[src/rtl/max7219_pkg.sv]
// Shared definitions for the MAX7219 receiver and its driver: register
// addresses, frame geometry and the receiver FSM state encoding.
package max7219_pkg;

   localparam int FRAME_W = 16;
   localparam int CNT_W   = $clog2(FRAME_W + 1);

   localparam logic [3:0] NOOP         = 4'h0;
   localparam logic [3:0] DIGIT0       = 4'h1;
   localparam logic [3:0] DIGIT1       = 4'h2;
   localparam logic [3:0] DIGIT2       = 4'h3;
   localparam logic [3:0] DIGIT3       = 4'h4;
   localparam logic [3:0] DIGIT4       = 4'h5;
   localparam logic [3:0] DIGIT5       = 4'h6;
   localparam logic [3:0] DIGIT6       = 4'h7;
   localparam logic [3:0] DIGIT7       = 4'h8;
   localparam logic [3:0] DECODE_MODE  = 4'h9;
   localparam logic [3:0] INTENSITY    = 4'hA;
   localparam logic [3:0] SCAN_LIMIT   = 4'hB;
   localparam logic [3:0] SHUTDOWN     = 4'hC;
   localparam logic [3:0] DISPLAY_TEST = 4'hF;

   typedef enum logic [1:0] {
      ST_IDLE,
      ST_SHIFT,
      ST_LATCH
   } state_t;

endpackage

[src/rtl/spi_pin_sync.sv]
// Multi-stage synchroniser for one SPI pin, with a history flop so that
// rising and falling edges can be detected in the clk domain.
module spi_pin_sync #(
   parameter int STAGES = 2
) (
   input  logic clk,
   input  logic rst,
   input  logic d,
   output logic q,
   output logic rise,
   output logic fall
);

   logic [STAGES-1:0] r_sync;
   logic              r_hist;

   always_ff @(posedge clk or posedge rst) begin
      // NOTE: resetting to 0 means a cs already low at reset release is not seen as a fall.
      if (rst) begin
         r_sync <= '0;
         r_hist <= 1'b0;
      end else begin
         // NOTE: non-blocking updates make every stage sample its neighbour's old value.
         r_sync <= {r_sync[STAGES-2:0], d};
         r_hist <= r_sync[STAGES-1];
      end
   end

   assign q    = r_sync[STAGES-1];
   assign rise = q & ~r_hist;
   assign fall = ~q & r_hist;

endmodule

[src/rtl/max7219_receiver.sv]
// MAX7219 SPI slave model: oversamples sck/mosi/cs in the clk domain, shifts
// 16-bit frames, keeps the chip register file and provides the delayed dout.
module max7219_receiver
   import max7219_pkg::*;
#(
   parameter int SYNC_STAGES = 2
) (
   input  logic        clk,
   input  logic        rst,
   input  logic        sck,
   input  logic        mosi,
   input  logic        cs,
   output logic        dout,
   output logic [63:0] pixels,
   output logic [7:0]  decode_mode,
   output logic [3:0]  intensity,
   output logic [2:0]  scan_limit,
   output logic        shutdown_n,
   output logic        display_test,
   output logic        frame_valid,
   output logic [3:0]  frame_addr,
   output logic [7:0]  frame_data,
   output logic        frame_error
);

   logic w_sck_q,  w_sck_rise,  w_sck_fall;
   logic w_mosi_q, w_mosi_rise, w_mosi_fall;
   logic w_cs_q,   w_cs_rise,   w_cs_fall;
   logic w_unused;

   spi_pin_sync #(.STAGES(SYNC_STAGES)) u_sync_sck (
      .clk(clk), .rst(rst), .d(sck), .q(w_sck_q), .rise(w_sck_rise), .fall(w_sck_fall)
   );
   spi_pin_sync #(.STAGES(SYNC_STAGES)) u_sync_mosi (
      .clk(clk), .rst(rst), .d(mosi), .q(w_mosi_q), .rise(w_mosi_rise), .fall(w_mosi_fall)
   );
   spi_pin_sync #(.STAGES(SYNC_STAGES)) u_sync_cs (
      .clk(clk), .rst(rst), .d(cs), .q(w_cs_q), .rise(w_cs_rise), .fall(w_cs_fall)
   );

   assign w_unused = ^{w_sck_q, w_mosi_rise, w_mosi_fall, w_cs_q};

   state_t             r_state, w_next;
   logic               w_shift, w_clear, w_commit;
   logic [FRAME_W-1:0] r_sr;
   logic [CNT_W-1:0]   r_count;
   logic               w_full;
   logic               r_dout;
   logic [3:0]         w_addr;
   logic [7:0]         w_data;
   logic [2:0]         w_digit_idx;

   assign w_full      = (r_count == CNT_W'(FRAME_W));
   assign w_addr      = r_sr[11:8];
   assign w_data      = r_sr[7:0];
   assign w_digit_idx = 3'(w_addr - DIGIT0);

   always_ff @(posedge clk or posedge rst) begin
      if (rst) r_state <= ST_IDLE;
      else     r_state <= w_next;
   end

   always_comb begin
      // NOTE: every signal gets a default first so no latch is inferred.
      w_next   = r_state;
      w_shift  = 1'b0;
      w_clear  = 1'b0;
      w_commit = 1'b0;
      unique case (r_state)
         ST_IDLE: begin
            if (w_cs_fall) begin
               w_next  = ST_SHIFT;
               w_clear = 1'b1;
               w_shift = w_sck_rise;
            end
         end
         ST_SHIFT: begin
            // A sck edge coinciding with the cs rise is discarded.
            if (w_cs_rise) begin
               w_next   = ST_LATCH;
               w_commit = 1'b1;
            end else begin
               w_shift = w_sck_rise;
            end
         end
         ST_LATCH: w_next = ST_IDLE;
         default:  w_next = ST_IDLE;
      endcase
   end

   always_ff @(posedge clk or posedge rst) begin
      if (rst) begin
         r_sr    <= '0;
         r_count <= '0;
         r_dout  <= 1'b0;
      end else begin
         if (w_shift) r_sr <= {r_sr[FRAME_W-2:0], w_mosi_q};
         if (w_clear)
            r_count <= w_shift ? CNT_W'(1) : '0;
         else if (w_shift && !w_full)
            r_count <= r_count + CNT_W'(1);
         if (r_state == ST_SHIFT && w_sck_fall) r_dout <= r_sr[FRAME_W-1];
      end
   end

   logic [7:0] r_digit [8];
   logic [7:0] r_decode_mode;
   logic [3:0] r_intensity;
   logic [2:0] r_scan_limit;
   logic       r_shutdown_n;
   logic       r_display_test;
   logic       r_frame_valid;
   logic       r_frame_error;
   logic [3:0] r_frame_addr;
   logic [7:0] r_frame_data;

   // Register writes land on the same edge the FSM enters LATCH, so outputs
   // follow the synchronised cs rise by exactly one clk.
   always_ff @(posedge clk or posedge rst) begin
      if (rst) begin
         // NOTE: the digit array is reset because it drives outputs that must read 0 after reset.
         for (int i = 0; i < 8; i++) r_digit[i] <= '0;
         r_decode_mode  <= '0;
         r_intensity    <= '0;
         r_scan_limit   <= '0;
         r_shutdown_n   <= 1'b0;
         r_display_test <= 1'b0;
         r_frame_valid  <= 1'b0;
         r_frame_error  <= 1'b0;
         r_frame_addr   <= '0;
         r_frame_data   <= '0;
      end else begin
         r_frame_valid <= 1'b0;
         r_frame_error <= 1'b0;
         if (w_commit && !w_full) begin
            r_frame_error <= 1'b1;
         end else if (w_commit) begin
            r_frame_valid <= 1'b1;
            r_frame_addr  <= w_addr;
            r_frame_data  <= w_data;
            case (w_addr)
               NOOP: ;
               DIGIT0, DIGIT1, DIGIT2, DIGIT3,
               DIGIT4, DIGIT5, DIGIT6, DIGIT7: r_digit[w_digit_idx] <= w_data;
               DECODE_MODE:  r_decode_mode  <= w_data;
               INTENSITY:    r_intensity    <= w_data[3:0];
               SCAN_LIMIT:   r_scan_limit   <= w_data[2:0];
               SHUTDOWN:     r_shutdown_n   <= w_data[0];
               DISPLAY_TEST: r_display_test <= w_data[0];
               default: ;
            endcase
         end
      end
   end

   assign pixels       = {r_digit[0], r_digit[1], r_digit[2], r_digit[3],
                          r_digit[4], r_digit[5], r_digit[6], r_digit[7]};
   assign decode_mode  = r_decode_mode;
   assign intensity    = r_intensity;
   assign scan_limit   = r_scan_limit;
   assign shutdown_n   = r_shutdown_n;
   assign display_test = r_display_test;
   assign frame_valid  = r_frame_valid;
   assign frame_error  = r_frame_error;
   assign frame_addr   = r_frame_addr;
   assign frame_data   = r_frame_data;
   assign dout         = r_dout;

endmodule
[config.mk]
export PLATFORM = asap7
export DESIGN_NAME = max7219_receiver
export DESIGN_NICKNAME = d
export VERILOG_FILES = /design/src/rtl/max7219_pkg.sv /design/src/rtl/spi_pin_sync.sv /design/src/rtl/max7219_receiver.sv
export SDC_FILE = /design/constraint.sdc
export NUM_CORES = 1
export LEC_CHECK = 0
export BUFFER_PORTS_ARGS = -buffer_cell BUFx2_ASAP7_75t_R
export CAP_MARGIN = 10
export CORE_MARGIN = 1
export CORE_UTILIZATION = 42
export CORNER = WC
export CTS_CLUSTER_SIZE = 30
export DETAILED_ROUTE_END_ITERATION = 16
export PLACE_DENSITY = 0.64
export SLEW_MARGIN = 20
export SYNTH_ARGS = -nofsm -noshare
export SYNTH_HDL_FRONTEND = slang
export SYNTH_SLANG_ARGS = --single-unit
[constraint.sdc]
# times in ps, capacitances in fF
create_clock -name clk -period 697 [get_ports clk]
set_input_delay 34.85 -clock clk [delete_from_list [all_inputs] [get_ports clk]]
set_output_delay 34.85 -clock clk [all_outputs]
set_load 10 [all_outputs]
# Yosys cells after proc, flatten, opt, wreduce, memory -nomap -nowiden
# Index checks and enable logic that the tools add are counted.
[totals]
register_bits = 127
inputBits = 5
output_inout_bits = 96
[classes]
n_addsub = 2
reduce_logical = 16
n_eq_ne = 17
order_cmp = 2
n_bitwise = 10
muxes = 19
[op_table]
columns = ["operator", "n"]
rows = [
  ["64-bit bitwise mux", 1],
  ["8-bit demux with 3-bit select", 1],
  ["4-bit equality test, second input constant", 6],
  ["3-bit AND reduction", 6],
  ["4-bit by 3-bit equality test with 1-bit output, second input constant", 4],
  ["1-bit two-way mux", 10],
  ["5-bit two-way mux", 2],
  ["4-bit by 2-bit equality test with 1-bit output, second input constant", 2],
  ["8-bit two-way mux", 1],
  ["8-bit OR reduction", 1],
  ["5-bit by 1-bit adder with 5-bit output, second input constant", 1],
  ["5-bit equality test, second input constant", 1],
  ["1-bit NOT", 5],
  ["1-bit bitwise AND", 4],
  ["4-bit by 1-bit equality test with 1-bit output, second input constant", 1],
  ["4-bit >= comparator, second input constant", 1],
  ["1-bit logical AND", 4],
  ["4-bit by 1-bit less-than comparator with 1-bit output, second input constant", 1],
  ["2-bit two-way mux", 2],
  ["2-bit by 1-bit inequality test with 1-bit output, second input constant", 2],
  ["3-bit NOT with 4-bit output", 1],
  ["2-bit case mux with 2 select lines", 1],
  ["2-bit AND reduction", 2],
  ["3-bit by 1-bit subtractor with 3-bit output, second input constant", 1],
  ["5 further kinds", 5],
]

# Longest topological paths before layout
# Gate-level depths: netlist of the first run.
[logic_depth]
depth_word = 7
ltp_mapped = 7

# Cells and area by module
# From an unflattened synthesis of the first run, not the netlist that was laid out.
[unflattened]
cells_unflattened = 588
hier_area_um2 = 87.976
[modules_own_cells]
columns = ["module", "seq_area_each_um2", "area_per_inst_um2", "instances", "cells_each"]
rows = [
  ["max7219_receiver", 45.111, 83.033, 1, 561],
  ["spi_pin_sync", 1.137, 1.648, 3, 9],
]

# Worst setup path after synthesis of the first run
# OpenSTA, ideal clock, no wires.
[synth_timing]
path_kind = "register -> register"
startpoint = "register r_state[1]"
endpoint = "register r_decode_mode[0] (netlist: decode_mode[0])"
required_ps = 661.5
setup_slack_ps = 293.5
n_path_buf = 1
arrival_time_ps = 368.0
path_stages_with_launch = 7
cell_sequence = "DFFASRHQNx1 -> INVx2 -> OR4x2 -> INVx3 -> BUFx12f -> AND5x2 -> OA21x2"
[synth_between]
elab_chain_len = 5
[synth_rtl]
columns = ["element", "line_no", "source"]
rows = [
  ["start, declared", "max7219_receiver.sv:43", "state_t r_state, w_next;"],
  ["start signal, assigned", "max7219_receiver.sv:60", "else r_state <= w_next;"],
  ["2-bit by 1-bit equality test with 1-bit output *", "max7219_receiver.sv:69", "unique case (r_state)"],
  ["1-bit two-way mux *", "max7219_receiver.sv:69", ""],
  ["1-bit logical AND", "max7219_receiver.sv:135", "if (w_commit && !w_full) begin"],
  ["1-bit NOT (no line)", "n/a", ""],
  ["3-bit AND reduction (no line) *", "n/a", ""],
  ["end signal, assigned", "max7219_receiver.sv:145", "DECODE_MODE: r_decode_mode <= w_data;"],
  ["end, declared", "max7219_receiver.sv:107", "logic [7:0] r_decode_mode;"],
]
# Mark *: on every way between the ends. The rest lies on a longest branch, timed or not.
# A chain may end at the register's enable or synchronous reset.

# Worst setup path in the final report of the first run
[layout_timing]
startpoint = "register r_sr[8]"
endpoint = "register r_digit (netlist bit pixels[20])"
[layout_between]
elab_chain_len = 7
[layout_rtl]
columns = ["element", "line_no", "source"]
rows = [
  ["start, declared", "max7219_receiver.sv:45", "logic [FRAME_W-1:0] r_sr;"],
  ["start signal, assigned", "max7219_receiver.sv:97", "if (w_shift) r_sr <= {r_sr[FRAME_W-2:0], w_mosi_q};"],
  ["3-bit by 1-bit subtractor with 3-bit output", "max7219_receiver.sv:56", "assign w_digit_idx = 3'(w_addr - DIGIT0);"],
  ["3-bit NOT with 4-bit output (not written as such)", "max7219_receiver.sv:144", "DIGIT4, DIGIT5, DIGIT6, DIGIT7: r_digit[w_digit_idx] <= w_data;"],
  ["4-bit >= comparator (not written as such) or 4-bit by 1-bit less-than comparator with 1-bit output (tied branches)", "max7219_receiver.sv:144", ""],
  ["1-bit logical AND (not written as such)", "max7219_receiver.sv:144", ""],
  ["8-bit two-way mux (not written as such)", "max7219_receiver.sv:144", ""],
  ["8-bit demux with 3-bit select", "max7219_receiver.sv:144", ""],
  ["64-bit bitwise mux", "max7219_receiver.sv:144", ""],
  ["end signal, assigned by index", "max7219_receiver.sv:144", ""],
  ["end, declared", "max7219_receiver.sv:106", "logic [7:0] r_digit [8];"],
]
# Several ways; a longest one is shown, not always the timed one.

==> results.md, run 1 <==
Timing:
- The number of max-slew violations in the final report came to 0.
- The slew at the pin closest to its max-slew limit is 227 ps.
- Measured against its own limit, the worst slew margin works out to 29.0%.
- Summed over all failing endpoints, the final setup total negative slack is 0 ps.
- Setup violations remaining at the end of the flow were counted as 0.
- The hold violation count in the final report came to 0.
- The peak clock frequency supported by timing is 1.97 GHz.
- For the final database, setup skew stands at 7.01 ps.
- Setup repair after global routing left no endpoint under its margin.
- In the finished design, the share of the clock period the worst path needs comes to 72.9%.
- The clock period could shrink to 508 ps.
- Final hold analysis gives a worst-case slack of 16.2 ps.

Setup path:
- The worst register-to-register path begins at r_sr[8].
- The timing endpoint of the critical path is pixels[20].
- The endpoint class of the critical path is a register.
- The data arrival time of the worst path is 597 ps.
- Of all nets on the critical path, the largest fanout is 11.
- The critical path starts at r_sr[8].
- In this run the critical register-to-register path is captured at pixels[20].
- The type of element launching the critical path is a register.
- The worst setup path category is reg -> reg.
- At the worst endpoint, the required time is 786 ps.
- The worst register-to-register path has a depth of 4.
- The reg-to-reg setup timing slack is 189 ps.

Synthesis:
- The fraction of the mapped netlist area in simple logic gates is 17.2%.
- Among all cell types in the netlist, the one instantiated most often is DFFASRHQNx1_ASAP7_75t_R.
- The synthesized design spends more area on one cell type than any other, namely DFFASRHQNx1_ASAP7_75t_R.
- The flip-flop and latch count after synthesis is 127.
- In the post-synthesis netlist, the biggest area contributors are DFFASRHQNx1_ASAP7_75t_R, OA21x2_ASAP7_75t_R, OR4x1_ASAP7_75t_R, INVx1_ASAP7_75t_R, AOI21x1_ASAP7_75t_R.
- The yosys synthesis warning count is 1.
- The commonest cells after synthesis are DFFASRHQNx1_ASAP7_75t_R, INVx1_ASAP7_75t_R, OA21x2_ASAP7_75t_R.
- After synthesis, the share of flip-flops with an asynchronous set or reset is 100%.
- Counting every instance in the synthesized netlist gives 580.
- The synthesized netlist devotes 17.1% of its cell area to compound gates.
- After Yosys synthesis, full adders, half adders and majority gates account for 0.300% of the synthesized area.
- The part of the Yosys area used for sequential elements is 55.0%.
- The average instance area after synthesis is 0.151 um2.
- After synthesis, the largest family of logic cells by area is simple AND/OR/NAND/NOR gates.
- After synthesis the cells add up to 87.5 um2.
- After Yosys synthesis, XOR and XNOR cells account for 0% of the synthesized area.
- In the synthesized netlist the dominant register cell turns out to be DFFASRHQNx1_ASAP7_75t_R.
- The netlist uses 30 different library cells.
- The top cell type by area accounts for 55.0% of the synthesized area.

Power:
- The static leakage is 1190 nW.
- For this design the ratio of total power to cell area is 3640 mW/mm2.
- IR analysis of the VDD net gives a maximum drop of 1.38 mV.
- The final total power is 0.392 mW.

Finish:
- In the final layout, the multi-input gates occupy 30.3 um2.
- Compared with the post-synthesis result, the final layout area differs by 23.0%.
- The share of layout cells above drive strength 1 is 32.0%.
- The sequential standard cell area is 48.1 um2.
- The post-layout net count is 812.
- The total inserted antenna cells is 0.
- The core occupancy in the finished layout is 52.4%.
- Fill cells in the final layout number 1100.
- The finished cells cover 108 um2.

Placement:
- During placement, the flow inserted port buffers numbering 100.
- The cell area after placement is 101 um2.
- The HPWL after detailed placement is 1290 um.
- At the end of routability-driven placement, the weighted congestion stood at 0.546.

CTS:
- The H-tree was split into 4 levels.
- Once the clock tree was built, the resizer swapped 0 gates to a different size.
- The root buffer cell is BUFx4_ASAP7_75t_R.
- The total number of clock tree sinks is 127.
- Clock-pin slew was measured on the worst setup and hold paths at 22 ps.
- TritonCTS built the clock tree.
- Clock tree synthesis inserted a total of 17 buffers.
- The clock reaches the later pin of the worst-skew pair after 122 ps.
- The clock passes through at most 2 buffers.

Detailed routing:
- After the first detailed-routing iteration, the DRC count stood at 214.
- After detailed routing, the M4 layer carries 194 um of wire.
- After detailed routing, the number of remaining DRC violations is 0.
- The total detailed-routing wirelength is 1900 um.
- The number of nets still failing antenna checks after routing is 0.
- The via density per instance is 6.83.
- The routed design uses 908 um of M3 wire.
- The routed wirelength normalized by instance count is 2.05 um.
- The via count of the routed design is 6325.
- The number of detailed-route iterations in the first pass is 4.
- The routed length on M2 is 732 um.

Floorplan:
- The horizontal die dimension is 16.4 um.
- The die covers 270 um2.
- The total I/O pin count is 101.
- The initial utilization of the core area, before any placement, comes to 42.6%.
- The core outline area is 206 um2.
- The die is 16.4 um tall.
- After floorplanning, the core was divided into 53 placement rows.

Hold path:
- The tightest min-delay check is of the in -> reg type.

Global routing:
- The first-pass GRT wire length is 2990 um.
- The number of global-route vias before repair is 5781.
- Global routing used 8.77% of the available tracks.
- The maximum number of pins on one net before global-route repair is 68.
- Summed over all layers, the global routing overflow is 0.

Flow run:
- Across the run, the number of max-cap violations was 0.

Outcome:
- The run finished with clean final reports.
## critical path: stages, from the launching register on
cell and delay, ps:
DFFASRHQNx1_ASAP7_75t_R 148, INVx1_ASAP7_75t_R 89, OR4x1_ASAP7_75t_R 112, NOR3x1_ASAP7_75t_R 66, OA21x2_ASAP7_75t_R 55
## cell type report
class / instances / share of cell area, %
Sequential cell: 127 / 44.7
Multi-Input combinational cell: 282 / 28.2
Timing Repair Buffer: 125 / 8.97
Inverter: 127 / 5.27
Tie cell: 127 / 5.16
Clock buffer: 25 / 4.32
Tap cell: 106 / 2.87
Clock inverter: 7 / 0.528
## cells in the final DEF, fill, tap and decap left out, types with 19 or more instances in the layout
cell type	instances
BUFx10_ASAP7_75t_R	19
AO21x1_ASAP7_75t_R	23
AND4x1_ASAP7_75t_R	32
OR4x1_ASAP7_75t_R	66
INVx1_ASAP7_75t_R	122
BUFx2_ASAP7_75t_R	122
TIEHIx1_ASAP7_75t_R	127
DFFASRHQNx1_ASAP7_75t_R	127
OA21x2_ASAP7_75t_R	80
AOI21x1_ASAP7_75t_R	30
## timing repair
action / CTS / global route
endpoints found under the hold margin: 68 / 9
hold buffers: 14 / 2
setup buffers: 0 / 0
## metrics by stage
stage | std cells | setup WS (ps)
final | 926 | 189
after global routing | 926 | 169
after CTS | 922 | 201
after detailed placement | 876 | 205
after global placement | 876 | 210
after floorplan | 706 | 59.2
## metal layers
metal  share of wire, %  GRT usage (%)
M2                   39           21.1
M3                   48           16.6
M4                   10           2.72
M5                  3.4           3.03
M6                    0              0
M7                    0              0
## report_power, final
part	internal (mW)	switching, mW	leakage, nW	total [mW]
clock	0.110	0.0668	103	0.177
sequential	0.122	0.0175	251	0.140
combinational	0.0225	0.0520	840	0.0753
total	0.254	0.136	1190	0.392
## flip-flops by register name, summed over array words and instances, names as in the netlist
name	count
u_sync_sck.r_sync	2
pixels	64
frame_valid	1
u_sync_mosi.r_sync	2
u_sync_sck.r_hist	1
r_sr	16
shutdown_n	1
dout	1
decode_mode	8
u_sync_cs.r_sync	2
scan_limit	3
r_count	5
display_test	1
frame_data	8
u_sync_cs.r_hist	1
frame_addr	4
r_state	2
frame_error	1
intensity	4
## how the worst min path moves through the flow
| stage | from | endpoint | slack (ps) | cells past startpoint |
|---|---|---|---|---|
| finish | mosi | u_sync_mosi.r_sync[0] | 16 | 5 |
| global route | mosi | u_sync_mosi.r_sync[0] | 10 | 5 |
| detailed placement | mosi | u_sync_mosi.r_sync[0] | 42 | 1 |
| CTS | mosi | u_sync_mosi.r_sync[0] | 12 | 5 |
| floorplan | cs | u_sync_cs.r_sync[0] | 16 | 0 |
| global placement | mosi | u_sync_mosi.r_sync[0] | 42 | 1 |
## cells by family (layout without fill, tap and decap cells)
logic type	count (synthesis)	count (layout)
other	1	127
buffers and inverters	170	284
AOI/OAI and AO/OA	140	140
adders and majority gates	2	2
and+or+nand+nor	140	140
DFF	127	127
(Power assumes the default switching activity.)
==> inputs of run 2 (changes only) <==
- clock period: 697 -> 480 ps (I/O delays scaled with it)
==> results.md, run 2 (synthesis gave the netlist of run 1 again) <==
Outcome:
- The run finished with clean final reports.

CTS:
- At the later pin of the worst-skew pair, clock insertion delay measures 121 ps.
- Hold repair after CTS inserted 15 buffers.
- The total number of clock tree sinks is 127.
- The clock tree buffer depth is 2.
- The clock transition time at the flip-flop clock pins of the worst setup and hold paths is 21 ps.
- TritonCTS built the clock tree.
- The root buffer cell is BUFx4_ASAP7_75t_R.
- Buffers added to address setup during post-CTS repair amount to 0.
- The deepest level of the CTS H-tree is 4.
- The number of buffers inserted during clock tree synthesis is 17.

Finish:
- The final-layout fill cell count is 1055.
- The post-layout net count is 822.
- The flip-flop count of the largest register after layout is 64.
- The finished layout holds 936 standard cells, fillers aside.
- Cells fill 52.8% of the core in the end.
- The sequential standard cell area is 48.1 um2.
- With fillers left out, the area of the finished cells amounts to 109 um2.
- The repair_antennas step left the layout with diodes totalling 0.
- Compared with the post-synthesis result, the final layout area differs by 24.1%.
- The share of layout cells above drive strength 1 is 32.8%.
- In the layout the commonest cells are DFFASRHQNx1_ASAP7_75t_R, TIEHIx1_ASAP7_75t_R, BUFx2_ASAP7_75t_R.
- The area of combinational cells with multiple inputs is 30.3 um2.

Global routing:
- In the global route stage, M4 resource usage came out at 3.07%.
- Global routing finished with a remaining overflow of 0.
- The M2 global-route usage is 20.1%.
- The layer with the highest usage after global routing is M2.
- Global routing used 8.97% of the available tracks.
- The number of global-route vias before repair was 5852.
- Entering global routing, the biggest net connects 61 pins.
- In the global route stage, M3 resource usage came out at 18.1%.
- The first-pass GRT wire length is 3040 um.

Detailed routing:
- The via density per instance is 6.84.
- Summed over all layers, the routed wires come to 1950 um.
- In the detailed route, the total length drawn on M4 is 207 um.
- The detailed router put a total of 700 um of wire on M2.
- After detailed routing, the number of remaining DRC violations is 0.
- In the detailed route, the total length drawn on M3 is 976 um.
- For this block, the via count after detailed routing is 6405.
- After detailed routing, the average wire length per cell comes to 2.08 um.
- The number of DRC markers in iteration 0 is 210.
- For this run, the detailed router's first-pass iteration total came to 4.
- The number of nets still failing antenna checks after routing is 0.

Setup path:
- The reg-to-reg setup timing slack is 11 ps.
- The startpoint identified for the worst register-to-register timing path is r_state[1].
- Broken down by cell family, the worst path's largest delay share belongs to simple AND/OR/NAND/NOR gates.
- Measured in cells, the most critical reg-to-reg path has a length of 5.
- The number of buffers and inverters on the critical path is 2.
- The data arrival time of the worst path is 557 ps.
- Among all stages on the critical path, the largest delay is contributed by DFFASRHQNx1_ASAP7_75t_R.
- The critical path goes through INVx2 -> OR4x2 -> BUFx5 -> NOR3x1 -> OA21x2.
- The maximum single-stage delay on the critical path is 104 ps.
- The largest driver fanout on the critical path is 60.
- The worst setup path startpoint is r_state[1].
- The worst setup path category is reg -> reg.
- STA classifies the critical path startpoint as a register.
- The destination of the worst register-to-register timing path is pixels[39].
- The data required time at the worst endpoint is 568 ps.
- The endpoint class of the critical path is a register.

Placement:
- The placed cell count is 889.
- The routability congestion estimate is 0.597.
- Buffers placed on the I/O ports in this run total 100.
- The cell area after placement is 102 um2.
- The HPWL after detailed placement is 1370 um.
- Timing analysis after detailed placement gives a worst setup slack of 29.2 ps.

Power:
- Power spread over the standard cell area amounts to 5340 mW/mm2.
- Overall power consumption after layout is estimated at 0.580 mW.
- The analysis attributes to cell leakage a power of 1220 nW.
- The maximum vdd drop is 2.15 mV.

Timing:
- The final setup slack of the worst path is 11.3 ps.
- For the pin with the worst max-slew slack, the measured transition is 173 ps.
- On the final layout, the worst clock skew is 6.89 ps.
- Setup repair after global routing left no endpoint under its margin.
- The number of max-slew violations in the final report was 0.
- Setup violations remaining at the end of the flow were counted as 0.
- Measured against its own limit, the worst slew margin works out to 46.1%.
- Based on the critical path, the design can be clocked at up to 2.13 GHz.
- In the finished design, the share of the clock period the worst path needs comes to 97.7%.
- Hold timing on the final database bottoms out at a slack of 5.58 ps.
- After layout, the minimum clock period comes to 469 ps.
- The hold violation count in the final report was 0.
- Adding up every negative setup slack in the final design gives 0 ps.

Floorplan:
- For this configuration, the core starts out at a cell density of 42.6%.
- The horizontal die dimension is 16.4 um.
- The die covers 270 um2.
- The total I/O pin count is 101.
- In this run the vertical extent of the chip is 16.4 um.
- The floorplan has 53 rows.
- The core region is 206 um2.

Hold path:
- The type of the tightest min-delay check is in -> async.

Flow run:
- The tool flagged a number of max-cap violations equal to 0.
## run 2: changes by cell type in the layout (fill, tap and decap cells not counted), sizes merged
cell and change:
BUF +11, INV -1
## run 2: final cells by class
cell class | count | share of cell area (%)
Multi-Input combinational cell | 282 | 27.9
Tap cell | 106 | 2.85
Clock buffer | 26 | 4.56
Timing Repair Buffer | 135 | 9.54
Clock inverter | 6 | 0.456
Sequential cell | 127 | 44.3
Tie cell | 127 | 5.11
Inverter | 127 | 5.23
## run 2: worst max-delay path by stage
stage,cells after the start,to
final,5,pixels[39]
after global routing,6,pixels[58]
after CTS,6,pixels[56]
after detailed placement,6,pixels[56]
after global placement,5,pixels[29]
after floorplan,6,decode_mode[0]
## run 2: worst min-delay path, stage by stage
cell and delay [ps]:
BUFx2_ASAP7_75t_R 23, BUFx2_ASAP7_75t_R 26, BUFx2_ASAP7_75t_R 31, INVx5_ASAP7_75t_R 15, BUFx6f_ASAP7_75t_R 53
## run 2: routing by layer
layer  share of wire (%)  vias up
M6                     0        0
M5                   3.1        0
M4                    11       73
M2                    36     3571
M1                     -     2313
M3                    50      448
M7                     0        -
## run 2: power by group
part / total (mW) / internal (mW) / leakage [nW] / switching [mW]
Clock: 0.266 / 0.170 / 108 / 0.0964
Sequential: 0.194 / 0.177 / 251 / 0.0172
Combinational: 0.120 / 0.0346 / 862 / 0.0844
Total: 0.580 / 0.381 / 1220 / 0.198
==> inputs of run 3 (changes only) <==
- HOLD_SLACK_MARGIN: not set -> 6.0
==> results.md, run 3 (synthesis gave the netlist of run 1 again) <==
Flow run:
- The number of violations of the max-capacitance limit is 0.

Setup path:
- The worst register-to-register path begins at r_state[1].
- For the worst setup path, the data arrival time is 555 ps.
- The count of buffering cells on the critical path with inverters included is 2.
- Traced cell by cell, the critical path runs through INVx2 -> OR4x2 -> BUFx5 -> NOR3x1 -> OA21x2.
- The depth of the worst register-to-register path is 5.
- The timing endpoint of the critical path is pixels[38].
- STA puts the critical path data required time at 568 ps.
- The instance count on the critical path is 5.
- The worst setup path is captured at a register.
- The destination of the worst register-to-register timing path is pixels[38].
- The worst setup path category is reg -> reg.
- Across all register-to-register paths, the minimum setup slack is 13 ps.
- Tracing the worst setup path back leads to its startpoint at r_state[1].
- In this run the worst path has a maximum fanout of 60.
- The cell with the largest stage delay on the worst path is DFFASRHQNx1_ASAP7_75t_R.
- The largest single stage delay on the critical path is 105 ps.
- STA classifies the critical path startpoint as a register.
- Grouping stages by cell kind, the critical path spends the most delay in simple AND/OR/NAND/NOR gates.

Detailed routing:
- The DRC violations left is 0.
- The length of routed M3 wiring is 974 um.
- The total detailed-routing wirelength is 1950 um.
- The routed length on M2 is 707 um.
- After detailed routing, the number of vias per cell comes to 6.82.
- The number of DRC markers in iteration 0 is 225.
- The routed wirelength normalized by instance count is 2.07 um.
- The routed design uses 207 um of M4 wire.
- The count of nets left with antenna violations once routing finished came out at 0.
- Routed signal wires occupy layers up through M5.
- Across all layers, the routed design uses 6414 vias.
- The number of detailed-route iterations in the first pass is 4.

Timing:
- Setup repair after global routing left no endpoint under its margin.
- At the pin with the least slew margin, the transition time is 170 ps.
- The hold violation count in the final report is 0.
- The normalized max-slew margin is 46.9%.
- The worst path uses 97.3% of the clock period.
- The number of max-slew violations in the final report was 0.
- Hold is met by 32.3 ps.
- The shortest period the worst path allows is 467 ps.
- The final setup violation count is 0.
- The peak clock frequency supported by timing is 2.14 GHz.
- The final clock skew is 6.72 ps.
- The final total negative setup slack is 0 ps.

Outcome:
- The flow ran to the end, and the final reports show no timing, DRC or antenna violations.

CTS:
- The clock tree synthesis step divided the H-tree into 4 levels.
- The clock transition time at the flip-flop clock pins of the worst setup and hold paths is 21 ps.
- The tree is rooted in a BUFx4_ASAP7_75t_R.
- The total number of clock tree sinks is 127.
- The hold-fix buffer count after cts is 19.
- The TritonCTS clock tree is done.
- Counting along the longest clock path gives a buffer depth of 2.
- For the worst-skew pair, the clock arrives at the later sink with an insertion delay of 121 ps.
- Counting the buffers created by CTS gives 17.
- Buffers added to address setup during post-CTS repair amount to 0.

Finish:
- In the layout the commonest cells are BUFx2_ASAP7_75t_R, DFFASRHQNx1_ASAP7_75t_R, TIEHIx1_ASAP7_75t_R.
- The library cell used most frequently in the layout, excluding fill and tap cells, is BUFx2_ASAP7_75t_R.
- The flip-flop count of the largest register after layout is 64.
- For this run, the post-layout net count is 826.
- The synthesis-to-layout area growth is 24.5%.
- The core occupancy in the finished layout is 53.0%.
- The share of layout cells above drive strength 1 is 33.1%.
- The filler cells instantiated in the layout total 1059.
- The total inserted antenna cells is 0.

Hold path:
- The type of the tightest min-delay check is in -> async.

Global routing:
- The number of global-route vias before repair is 5863.
- The first-pass GRT wire length is 3040 um.
- For this run the aggregate overflow at the end of global routing stands at 0.
- The maximum number of pins on one net before global-route repair is 61.
- The global routing usage summed across all routing layers is 8.98%.

Power:
- The final total power is 0.581 mW.
- The power density over cell area is 5340 mW/mm2.
- VDD sags by at most 2.14 mV.
- In this run the static leakage power is 1230 nW.

Placement:
- Summed over all nets, the half-perimeter wirelength after detailed placement is 1370 um.
- At the end of routability-driven placement, the weighted congestion stood at 0.597.
- The number of I/O port buffers is 100.

Floorplan:
- The core region is 206 um2.
- The number of cell rows is 53.
- The die outline area is 270 um2.
- The horizontal die dimension is 16.4 um.
- Once the floorplan was initialized, standard cells occupied 42.6% of the core.
- The vertical die dimension is 16.4 um.
- The total I/O pin count is 101.
-- run 3: cell count changes in the layout (fill, tap and decap cells not counted) --
cell | previous run | this run
BUFx2_ASAP7_75t_R | 126 | 130
-- run 3: metal layers --
layer,GRT usage [%],vias to the layer above
M4,3.07,68
M3,18.2,462
M7,0,-
M1,-,2321
M6,0,0
M5,2.76,0
M2,20.1,3563
-- run 3: cell type report --
type / count / area (um2) / area share (%)
Clock buffer: 26 / 4.96 / 4.55
Clock inverter: 6 / 0.496 / 0.455
Inverter: 127 / 5.69 / 5.22
Multi-Input combinational cell: 282 / 30.3 / 27.8
Sequential cell: 127 / 48.1 / 44.2
Tap cell: 106 / 3.09 / 2.84
Tie cell: 127 / 5.55 / 5.10
Timing Repair Buffer: 139 / 10.7 / 9.79
-- run 3: power by group --
part,switching (mW),internal [mW]
Combinational,0.0845,0.0350
Sequential,0.0172,0.177
Clock,0.0967,0.170
Total,0.198,0.382
-- run 3: worst min-delay path by stage --
stage / to / cells after the start
6_report: intensity[0] / 6
5_1_grt: u_sync_mosi.r_sync[0] / 6
4_1_cts: u_sync_mosi.r_sync[0] / 6
3_5_place_dp: u_sync_mosi.r_sync[0] / 1
3_3_place_gp: u_sync_sck.r_sync[0] / 1
2_1_floorplan: u_sync_cs.r_sync[0] / 0
-- run 3: worst register-to-register path, stage delays in order, from the launching register on --
cell,delay [ps]
DFFASRHQNx1_ASAP7_75t_R,105
INVx2_ASAP7_75t_R,26
OR4x2_ASAP7_75t_R,79
BUFx5_ASAP7_75t_R,72
NOR3x1_ASAP7_75t_R,99
OA21x2_ASAP7_75t_R,54
-- run 3: through the flow --
stage | worst slack, ps | area, um2 | instances
floorplan | 76.5 | 93.0 | 706
global placement | 42.6 | 102 | 889
detailed placement | 29.2 | 102 | 889
CTS | 25.9 | 109 | 940
global route | 5.27 | 109 | 940
finish | 12.7 | 109 | 940
